===== src/rtl/mc_control.sv =====
// Multi-cycle FETCH/DECODE/EXE/MEM/WB control FSM for the MIPS-subset core.
// Define MC_INSTR_COUNT_EN to add the retired-instruction counter output InstrCnt.
module mc_control #(
    parameter logic [4:0] RA_REG = 5'd31
) (
    input  logic        clk,
    input  logic        reset,
    input  logic [31:0] Instr,
    input  logic        Zero,
    output logic        PCWr,
    output logic        IRWr,
    output logic        GRFWr,
    output logic        DMWr,
    output logic [3:0]  ALUOp,
    output logic [1:0]  ALUSrcB,
    output logic        ExtOp,
    output logic [1:0]  RegDst,
    output logic [1:0]  MemtoReg,
    output logic [1:0]  PCSrc,
    output logic [2:0]  State,
    output logic        Illegal
`ifdef MC_INSTR_COUNT_EN
    ,
    output logic [31:0] InstrCnt
`endif
);

    localparam logic [5:0] OP_RTYPE = 6'h00, OP_J = 6'h02, OP_JAL = 6'h03, OP_BEQ = 6'h04;
    localparam logic [5:0] OP_ORI = 6'h0D, OP_LUI = 6'h0F, OP_LW = 6'h23, OP_SW = 6'h2B;
    localparam logic [5:0] FN_JR = 6'h08, FN_ADDU = 6'h21, FN_SUBU = 6'h23;
    localparam logic [3:0] ALU_ADD = 4'b0000, ALU_SUB = 4'b0001, ALU_OR = 4'b0010, ALU_LUI = 4'b0011;

    typedef enum logic [2:0] {
        S_FETCH  = 3'd0,
        S_DECODE = 3'd1,
        S_EXE    = 3'd2,
        S_MEM    = 3'd3,
        S_WB     = 3'd4
    } state_t;

    state_t r_state, w_next;

    // RA_REG is consumed by the GRF write-address mux; RegDst=10 selects it.
    logic w_unused_ra;
    assign w_unused_ra = ^RA_REG;

    logic [5:0] w_op, w_fn;
    logic w_nop, w_addu, w_subu, w_jr, w_ori, w_lui, w_lw, w_sw, w_beq, w_j, w_jal, w_legal;

    assign w_op    = Instr[31:26];
    assign w_fn    = Instr[5:0];
    assign w_nop   = (Instr == 32'd0);
    assign w_addu  = (w_op == OP_RTYPE) && (w_fn == FN_ADDU);
    assign w_subu  = (w_op == OP_RTYPE) && (w_fn == FN_SUBU);
    assign w_jr    = (w_op == OP_RTYPE) && (w_fn == FN_JR);
    assign w_ori   = (w_op == OP_ORI);
    assign w_lui   = (w_op == OP_LUI);
    assign w_lw    = (w_op == OP_LW);
    assign w_sw    = (w_op == OP_SW);
    assign w_beq   = (w_op == OP_BEQ);
    assign w_j     = (w_op == OP_J);
    assign w_jal   = (w_op == OP_JAL);
    assign w_legal = w_nop | w_addu | w_subu | w_jr | w_ori | w_lui | w_lw | w_sw | w_beq | w_j | w_jal;

    always_ff @(posedge clk) begin
        if (reset) r_state <= S_FETCH;
        else       r_state <= w_next;
    end

    // Reset gates every output so no write can land in the reset cycle.
    always_comb begin
        w_next   = S_FETCH;
        PCWr     = 1'b0;
        IRWr     = 1'b0;
        GRFWr    = 1'b0;
        DMWr     = 1'b0;
        ALUOp    = ALU_ADD;
        ALUSrcB  = 2'b00;
        ExtOp    = 1'b0;
        RegDst   = 2'b00;
        MemtoReg = 2'b00;
        PCSrc    = 2'b00;
        Illegal  = 1'b0;
        State    = 3'd0;
        if (!reset) begin
            State = r_state;
            case (r_state)
                S_FETCH: begin
                    IRWr    = 1'b1;
                    PCWr    = 1'b1;
                    ALUSrcB = 2'b01;
                    w_next  = S_DECODE;
                end
                S_DECODE: begin
                    if (w_j) begin
                        PCWr  = 1'b1;
                        PCSrc = 2'b10;
                    end else if (w_jr) begin
                        PCWr  = 1'b1;
                        PCSrc = 2'b11;
                    end else if (w_jal) begin
                        PCWr     = 1'b1;
                        PCSrc    = 2'b10;
                        GRFWr    = 1'b1;
                        RegDst   = 2'b10;
                        MemtoReg = 2'b10;
                    end else if (!w_legal) begin
                        Illegal = 1'b1;
                    end else if (!w_nop) begin
                        w_next = S_EXE;
                    end
                end
                S_EXE: begin
                    w_next = S_WB;
                    if (w_addu || w_subu) begin
                        ALUOp = w_subu ? ALU_SUB : ALU_ADD;
                    end else if (w_ori) begin
                        ALUSrcB = 2'b10;
                        ALUOp   = ALU_OR;
                    end else if (w_lui) begin
                        ALUSrcB = 2'b10;
                        ALUOp   = ALU_LUI;
                    end else if (w_lw || w_sw) begin
                        ALUSrcB = 2'b10;
                        ExtOp   = 1'b1;
                        w_next  = S_MEM;
                    end else if (w_beq) begin
                        ALUOp  = ALU_SUB;
                        PCWr   = Zero;
                        PCSrc  = 2'b01;
                        w_next = S_FETCH;
                    end
                end
                S_MEM: begin
                    if (w_sw) DMWr = 1'b1;
                    else      w_next = S_WB;
                end
                S_WB: begin
                    GRFWr = 1'b1;
                    if (w_addu || w_subu) RegDst = 2'b01;
                    else if (w_lw)        MemtoReg = 2'b01;
                end
                default: w_next = S_FETCH;
            endcase
        end
    end

`ifdef MC_INSTR_COUNT_EN
    logic [31:0] r_instr_cnt;

    // One count per retired instruction: every edge that lands back in FETCH.
    always_ff @(posedge clk) begin
        if (reset)
            r_instr_cnt <= 32'd0;
        else if ((r_state != S_FETCH) && (w_next == S_FETCH))
            r_instr_cnt <= r_instr_cnt + 32'd1;
    end

    assign InstrCnt = r_instr_cnt;
`endif

endmodule


===== config.mk =====
export PLATFORM = asap7
export DESIGN_NAME = mc_control
export DESIGN_NICKNAME = d
export VERILOG_FILES = /design/src/rtl/mc_control.sv
export SDC_FILE = /design/constraint.sdc
export NUM_CORES = 1
export LEC_CHECK = 0
export BUFFER_PORTS_ARGS = -buffer_cell BUFx2_ASAP7_75t_R
export CORE_MARGIN = 1.2
export CORE_UTILIZATION = 34
export CORNER = TC
export CTS_CLUSTER_SIZE = 25
export DETAILED_ROUTE_END_ITERATION = 10
export GPL_TIMING_DRIVEN = 0
export PLACE_DENSITY = 0.87
export SYNTH_ARGS = -nofsm -noshare
export SYNTH_HDL_FRONTEND = slang
export SYNTH_SLANG_ARGS = --single-unit

===== constraint.sdc =====
# times in ps, capacitances in fF
create_clock -name clk -period 171 [get_ports clk]
set_clock_uncertainty 10 [all_clocks]
set_input_delay 8.55 -clock clk [delete_from_list [all_inputs] [get_ports clk]]
set_output_delay 8.55 -clock clk [all_outputs]
set_load 2 [all_outputs]

==> impl_metrics.py, run 1 <==
metrics = {
    "sta": {
        "period_share_pct": 134,
        "worstMarginPinSlew_ps": 43.2,
        "finalHoldViolations": 0,
        "setup_viol": 20,
        "drv_slew": 0,
        "setup_tns_ps": -800,
        "fin_ws_ps": -58.6,
        "fin_crit_ps": 230,
        "fmax_mhz": 4360,
        "relSlewSlack_pct": 86.5,
        "rsz0062_at_grt": "true",
    },
    "final_layout": {
        "nets": 174,
        "regMostFlops": "r_state",
        "top_regs": "r_state x3",
        "layout_commonest_cell": "BUFx2",
        "design_area_um2": 15.9,
        "largest_reg_flops": 3,
        "final_cell_mix": "BUFx2, BUFx3, BUFx6f",
        "diodes": 0,
        "syn2layout_area_growth_pct": 117,
        "drive_above_1_share_pct": 65.2,
    },
    "critical_path": {
        "crit_cells": 5,
        "cp_max_fo": 4,
        "cp.buffers_inverters": 1,
        "start_kind": "flip-flop",
        "cp.arrival_ps": 211,
        "rr_worst_depth": 5,
        "reg2reg_to": "r_state[2]",
        "slowest_delay_ps": 60,
        "worstPathRequired_ps": 152,
        "rrSetupSlack_ps": -25,
        "cp_cell_sequence": "NOR2x1 > AND3x4 > AND2x4 > OR2x2 > BUFx6f",
        "critPathCapture": "ALUSrcB[1]",
        "crit_type": "reg -> out",
        "crit_slowest_cell": "DFFHQNx1",
        "cp-startpoint": "r_state[1]",
        "regToRegStartpoint": "r_state[0]",
        "crit_family": "simple AND/OR/NAND/NOR gates",
        "cp-end-kind": "output pin",
    },
    "place": {
        "hpwl_um": 228,
        "place_area_um2": 12.5,
        "port_buffers": 52,
        "dpl_worst_slack_ps": -56.9,
        "gp_congestion": 0.506,
    },
    "detailed_routing": {
        "firstDrtPassIters": 2,
        "drc": 0,
        "viasPerCell": 5.73,
        "routed_wl_um": 287,
        "first_iter_violations": 21,
        "num_vias": 974,
        "wire_per_inst_um": 1.69,
        "ant_nets": 0,
    },
    "global_routing": {
        "grt_max_degree": 9,
        "grt_pass1_vias": 1050,
        "grt_util_all_layers_pct": 7.01,
        "grt_pass1_wl_um": 448,
        "overflow": 0,
    },
    "yosys": {
        "syn_area_per_cell_um2": 0.102,
        "synth_area_um2": 7.35,
        "synthTopCellsByArea": "OR4x1, DFFHQNx1, AND2x2, AND3x1, NOR2x1",
        "ys_warn_count": 1,
        "synth-seq-cells": 3,
        "seq_area_frac_synth_pct": 11.9,
        "syn_inst": 72,
        "synth_cell_types": 23,
        "synth_top_area_share_pct": 12.5,
        "synth_area_leader_cell": "OR4x1",
    },
    "clocking": {
        "cts_tree": "done",
        "clockBufferDepth": 2,
        "path_clk_slew_ps": 10,
        "ctsHoldBuffers": 0,
        "cts-root-buf": "BUFx2",
        "cts.htree.levels": 1,
        "clock_latency_ps": 35,
        "cts_inserted_buffers": 3,
        "clock-sinks": 3,
    },
    "floorplan": {
        "ios": 56,
        "die_w_um": 7.05,
        "start_util_pct": 37.1,
        "dieArea_um2": 49.7,
        "rows": 16,
        "core_um2": 19.8,
        "die_y_um": 7.05,
    },
    "status": {
        "violations": "negative setup slack",
        "status": "finished with violations",
    },
    "worst_hold_path": {
        "holdCritPathClass": "in -> reg",
    },
    "pwr": {
        "p_leak_nw": 18.8,
        "power.density_nw_per_um2": 7060,
        "peakVddDrop_mv": 2.99,
    },
    "run": {
        "maxCapViolations": 0,
    },
}
[what timing repair did]
item	4_1_cts	5_1_grt
setup buffers	7	2
endpoints found under the setup margin	20	21
resized for setup	50	17
hold endpoints to repair	0	0
pin swaps	14	4
[Yosys cell counts (all sizes together)]
master  instances
TIELO           1
DFFHQN          3
OR4             9
AO32            2
NOR3            2
BUF             5
OR2             2
AO22            1
AND2            7
INV             9
OAI21           1
OR5             3
NOR2            7
AO21            4
AO221           1
AND5            4
OR3             1
AND4            3
AOI211          1
AND3            6
[worst reg2reg max path: stages (launching register included)]
cell,delay (ps)
DFFHQNx1,63
BUFx3,31
BUFx6f,19
AO21x1,25
OAI21x1,9
AND3x1,26
[per-stage QoR]
| stage | instances | utilization, % | hold WS, ps | power, mW |
|---|---|---|---|---|
| detailed placement | 157 | 62.8 | 43.5 | 0.0618 |
| CTS | 168 | 76.0 | 4.98 | 0.107 |
| global route | 170 | 80.3 | 6.83 | 0.116 |
| finish | 170 | 80.3 | 6.86 | 0.112 |
| global placement | 157 | 62.8 | 42.3 | 0.0610 |
| floorplan | 73 | - | 17.2 | 0.0416 |
[area by class of cell]
| cell class | instances | area [µm²] |
|---|---|---|
| Inverter | 9 | 0.423 |
| Tap cell | 32 | 0.933 |
| Clock buffer | 4 | 0.292 |
| Fill cell | 99 | 3.91 |
| Sequential cell | 3 | 0.875 |
| Timing Repair Buffer | 61 | 6.21 |
| Buffer | 5 | 0.700 |
| Multi-Input combinational cell | 54 | 6.40 |
| Tie cell | 2 | 0.0875 |
[power by group]
group / switching (mW) / internal [mW] / leakage (nW) / total (mW)
clock network: 0.0117 / 0.0233 / 0.273 / 0.0350
logic: 0.0199 / 0.0348 / 17.9 / 0.0548
registers: 0.000896 / 0.0218 / 0.667 / 0.0227
[metal layers]
metal	track usage (%)	wire length (µm)	up-vias
M7	0	0	-
M6	0	0	0
M5	4.53	23	0
M4	4.58	37	22
M3	14.1	133	72
M2	11.4	93	478
M1	-	-	402
[kinds of logic after synthesis]
logic type / Yosys count / synth area share [%]
AOI/OAI and AO/OA: 10 / 15.9
buffers and inverters: 14 / 11.3
other: 1 / 0.595
and+or+nand+nor: 44 / 60.3
DFF: 3 / 11.9
[worst min path at each step]
stage / start / end / slack (ps) / depth (start not counted)
after CTS: Instr[29] / r_state[2] / 5 / 4
after detailed placement: Instr[27] / r_state[1] / 43 / 3
final: Instr[29] / r_state[2] / 7 / 4
after global placement: Instr[27] / r_state[1] / 42 / 3
after floorplan: reset / State[0] / 17 / 1
after global routing: Instr[29] / r_state[2] / 7 / 4
No activity file was read; power rests on OpenSTA's default activity.
==> run 2: changes to the inputs <==
==> constraint.sdc (replaced) <==
# times in ps, capacitances in fF
create_clock -name clk -period 171 [get_ports clk]
set_clock_uncertainty 10 [all_clocks]
set_input_delay 8.55 -clock clk [delete_from_list [all_inputs] [get_ports clk]]
set_output_delay 8.55 -clock clk [all_outputs]
set_load 0.5 [all_outputs]
==> impl_metrics.py, run 2 (synthesized netlist as in run 1, its figures left out) <==
metrics = {
    "worst_hold_path": {
        "holdCritPathClass": "in -> reg",
    },
    "global_routing": {
        "grt_max_degree": 9,
        "grt_util_all_layers_pct": 7.25,
        "overflow": 0,
        "grt_pass1_vias": 1031,
        "grt_pass1_wl_um": 456,
    },
    "detailed_routing": {
        "ant_nets": 0,
        "routed_wl_um": 301,
        "firstDrtPassIters": 4,
        "first_iter_violations": 18,
        "drc": 0,
        "num_vias": 999,
        "viasPerCell": 5.84,
        "wire_per_inst_um": 1.76,
    },
    "floorplan": {
        "rows": 16,
        "dieArea_um2": 49.7,
        "die_y_um": 7.05,
        "die_w_um": 7.05,
        "start_util_pct": 37.1,
        "ios": 56,
        "core_um2": 19.8,
    },
    "final_layout": {
        "nets": 175,
        "largest_reg_flops": 3,
        "final_core_util_pct": 80.1,
        "final_cell_mix": "BUFx2, BUFx3, BUFx6f",
        "regMostFlops": "r_state",
        "design_area_um2": 15.9,
        "final_cells": 171,
        "layout_commonest_cell": "BUFx2",
        "syn2layout_area_growth_pct": 116,
        "top_regs": "r_state x3",
        "diodes": 0,
        "drive_above_1_share_pct": 66.2,
    },
    "sta": {
        "setup_viol": 20,
        "fin_crit_ps": 235,
        "timing.hold.ws_ps": 7.39,
        "setup_tns_ps": -901,
        "worstMarginPinSlew_ps": 49.6,
        "relSlewSlack_pct": 84.5,
        "finalHoldViolations": 0,
        "fmax_mhz": 4260,
        "rsz0062_at_grt": "true",
        "period_share_pct": 137,
        "fin_ws_ps": -63.7,
        "drv_slew": 0,
    },
    "clocking": {
        "cts_inserted_buffers": 3,
        "clockBufferDepth": 2,
        "cts_tree": "done",
        "clock_latency_ps": 35,
        "clock-sinks": 3,
        "cts.htree.levels": 1,
        "path_clk_slew_ps": 10,
        "cts-root-buf": "BUFx2",
    },
    "place": {
        "gp_congestion": 0.527,
        "port_buffers": 52,
        "numPlacedInstances": 157,
        "hpwl_um": 226,
        "place_area_um2": 12.4,
        "dpl_worst_slack_ps": -53.7,
    },
    "status": {
        "violations": "negative setup slack",
        "status": "finished with violations",
    },
    "run": {
        "maxCapViolations": 0,
    },
    "critical_path": {
        "cp-end-kind": "output pin",
        "crit_family": "flip-flops",
        "cp.buffers_inverters": 2,
        "cp_cell_sequence": "BUFx6f > AND3x4 > AO32x2 > BUFx3",
        "crit_slowest_cell": "DFFHQNx1",
        "cp.arrival_ps": 216,
        "crit_type": "reg -> out",
        "worstPathRequired_ps": 152,
        "slowest_delay_ps": 66,
        "start_kind": "flip-flop",
        "cp_max_fo": 6,
    },
    "pwr": {
        "peakVddDrop_mv": 3.07,
        "power.density_nw_per_um2": 6810,
        "power_uw": 108,
        "p_leak_nw": 18.5,
    },
}
run 2: cell count changes in the layout (fill, tap and decap cells not counted), sizes merged:
cell  before  now
BUF       70   71
run 2: repair_timing:
item / CTS / global route
setup buffers: 9 / 2
hold buffers: 0 / 0
gates resized for setup: 47 / 12
pin swaps: 17 / 4
gates cloned: 0 / 0
setup endpoints to repair: 19 / 21
run 2: path summary, 6_finish.rpt:
check	from	endpoint	slack, ps	cells after the start
max	r_state[1]	PCWr	-64	4
max reg2reg	r_state[0]	r_state[2]	-27	5
min reg2reg	r_state[2]	r_state[2]	75	2
min	Instr[29]	r_state[2]	7	4
run 2: area by class of cell:
type	count	area, µm²
buffer	5	0.627
clock buffer	4	0.292
fill	98	3.95
inverter	9	0.437
multi-input combinational	54	6.56
sequential	3	0.875
tap	32	0.933
tie	2	0.0875
timing repair buffer	62	6.07
run 2: worst reg2reg max path, delay by kind of cell, from the launching register on:
family / cells / stage delay, ps
compound gates: 2 / 33
buf+inv: 2 / 49
flops: 1 / 66
simple gates: 1 / 26
run 2: per-layer routing:
metal | global-route usage, % | wire [µm]
M4 | 5.00 | 43
M2 | 12.5 | 98
M3 | 15.0 | 146
M5 | 2.99 | 13
M6 | 0 | 0
M7 | 0 | 0
run 2: report_power, final:
group          leakage, nW  total (mW)  internal (mW)  switching, mW
sequential           0.667      0.0229         0.0218        0.00110
combinational         17.6      0.0503         0.0322         0.0181
clock                0.273      0.0348         0.0233         0.0116
==> run 3: changes to the inputs <==
--- a/config.mk
+++ b/config.mk
@@ -13,6 +13,7 @@
 export DETAILED_ROUTE_END_ITERATION = 10
 export GPL_TIMING_DRIVEN = 0
 export PLACE_DENSITY = 0.87
+export RECOVER_POWER = 100
 export SYNTH_ARGS = -nofsm -noshare
 export SYNTH_HDL_FRONTEND = slang
 export SYNTH_SLANG_ARGS = --single-unit
==> constraint.sdc (replaced) <==
# times in ps, capacitances in fF
create_clock -name clk -period 171 [get_ports clk]
set_clock_uncertainty 10 [all_clocks]
set_input_delay 8.55 -clock clk [delete_from_list [all_inputs] [get_ports clk]]
set_output_delay 8.55 -clock clk [all_outputs]
set_load 10 [all_outputs]
==> impl_metrics.py, run 3 (synthesized netlist as in run 1, its figures left out) <==
metrics = {
    "status": {
        "status": "finished with violations",
        "violations": "negative setup slack",
    },
    "detailed_routing": {
        "ant_nets": 0,
        "firstDrtPassIters": 2,
        "num_vias": 1062,
        "wl_m2_um": 132,
        "viasPerCell": 6.25,
        "wire_per_inst_um": 2.10,
        "wl_m3_um": 167,
        "drc": 0,
        "wl_m4_um": 49,
        "first_iter_violations": 21,
        "routed_wl_um": 357,
    },
    "sta": {
        "fin_ws_ps": -73.8,
        "setup_viol": 22,
        "period_share_pct": 143,
        "fmax_mhz": 4090,
        "finalHoldViolations": 0,
        "worstMarginPinSlew_ps": 40.2,
        "rsz0062_at_grt": "true",
        "drv_slew": 0,
        "relSlewSlack_pct": 87.4,
        "fin_crit_ps": 245,
    },
    "floorplan": {
        "core_um2": 19.8,
        "die_y_um": 7.05,
        "start_util_pct": 37.1,
        "die_w_um": 7.05,
        "ios": 56,
        "rows": 16,
        "dieArea_um2": 49.7,
    },
    "pwr": {
        "sw_frac_of_total_pct": 36.9,
        "seqPwrFrac_pct": 18.2,
        "power.density_nw_per_um2": 7250,
        "p_sw_uw": 46.6,
        "combPwrFrac_pct": 52.8,
        "peakVddDrop_mv": 5.87,
        "p_int_uw": 79.6,
        "power_frac_clock_pct": 29.0,
        "p_leak_nw": 23.7,
    },
    "final_layout": {
        "layout_commonest_cell": "BUFx2",
        "fillers": 81,
        "multi_input_area_um2": 6.68,
        "nets": 174,
        "largest_reg_flops": 3,
        "syn2layout_area_growth_pct": 137,
        "diodes": 0,
        "design_area_um2": 17.4,
        "drive_above_1_share_pct": 68.1,
        "regMostFlops": "r_state",
        "top_regs": "r_state x3",
        "final_core_util_pct": 87.8,
        "final_cell_mix": "BUFx2, BUFx6f, OR4x1, BUFx12f, INVx1",
        "ff_latch_area_um2": 0.904,
    },
    "place": {
        "gp_congestion": 0.506,
        "port_buffers": 52,
        "hpwl_um": 222,
        "place_area_um2": 12.9,
    },
    "worst_hold_path": {
        "worstHoldStart": "Instr[29]",
        "holdCritPathClass": "in -> reg",
    },
    "global_routing": {
        "grt_util_all_layers_pct": 8.18,
        "grt_pass1_vias": 1077,
        "grt_pass1_wl_um": 528,
        "overflow": 0,
        "grt_max_degree": 9,
    },
    "clocking": {
        "cts.htree.levels": 1,
        "clock-sinks": 3,
        "clock_latency_ps": 36,
        "clockBufferDepth": 2,
        "ctsHoldBuffers": 0,
        "cts_tree": "done",
        "cts-root-buf": "BUFx2",
        "cts_inserted_buffers": 3,
        "path_clk_slew_ps": 11,
    },
    "critical_path": {
        "crit_type": "reg -> out",
        "cp.arrival_ps": 226,
        "cp-startpoint": "r_state[2]",
        "regToRegStartpoint": "r_state[1]",
        "cp-end-kind": "output pin",
        "worstPathRequired_ps": 152,
        "cp_max_fo": 3,
        "start_kind": "flip-flop",
    },
    "run": {
        "maxCapViolations": 0,
    },
}
## run 3: cell types whose count changed in the layout (fill, tap and decap cells not counted), sizes merged
cell,delta
BUF,-1
## run 3: per-stage QoR
step / TNS, ps / hold WS (ps) / worst slack, ps / total power, mW / cells
finish: -1122 / 8.94 / -73.8 / 0.126 / 170
global route: -1199 / 10.0 / -78.4 / 0.129 / 170
CTS: -960 / 9.33 / -66.8 / 0.120 / 170
detailed placement: -898 / 46.8 / -86.1 / 0.0727 / 157
global placement: -866 / 45.8 / -84.6 / 0.0720 / 157
floorplan: -618 / 27.3 / -65.5 / 0.0524 / 73
## run 3: final cells by class
cell class | count | share of cell area (%)
sequential | 3 | 5.19
multi-input combinational | 54 | 38.4
tap | 32 | 5.36
clock buffer | 4 | 1.68
inverter | 9 | 2.35
tie | 2 | 0.503
timing repair buffer | 61 | 42.9
buffer | 5 | 3.69
## run 3: what timing repair did
action / 4_1_cts / 5_1_grt
resized for setup: 87 / 5
setup buffers: 9 / 1
endpoints found under the setup margin: 21 / 22
pin swaps: 15 / 0
## run 3: power by group through the flow
stage          logic [mW]  registers (mW)  clock network, mW
3_3_place_gp       0.0483          0.0237                  0
6_report           0.0666          0.0230             0.0365
2_1_floorplan      0.0289          0.0235                  0
3_5_place_dp       0.0489          0.0238                  0
5_1_grt            0.0685          0.0230             0.0379
4_1_cts            0.0621          0.0229             0.0349
## run 3: metal layers
metal | share of wire, % | GRT usage, %
M3 | 47 | 16.5
M2 | 37 | 16.7
M6 | 0 | 0
M4 | 14 | 4.67
M5 | 2.2 | 1.88
M7 | 0 | 0
## run 3: worst paths after layout
| kind | slack [ps] | to | cells past startpoint |
|---|---|---|---|
| setup / recovery | -74 | MemtoReg[0] | 5 |
| hold / removal | 9 | r_state[2] | 4 |
| setup reg to reg | -34 | r_state[0] | 5 |
| hold reg to reg | 81 | r_state[2] | 2 |
## run 3: worst max-delay path, stage by stage, from the launching register on
cell,delay (ps)
DFFHQNx1,56
BUFx3,28
NOR2x2,13
AND3x2,36
AND3x1,31
BUFx6f,25
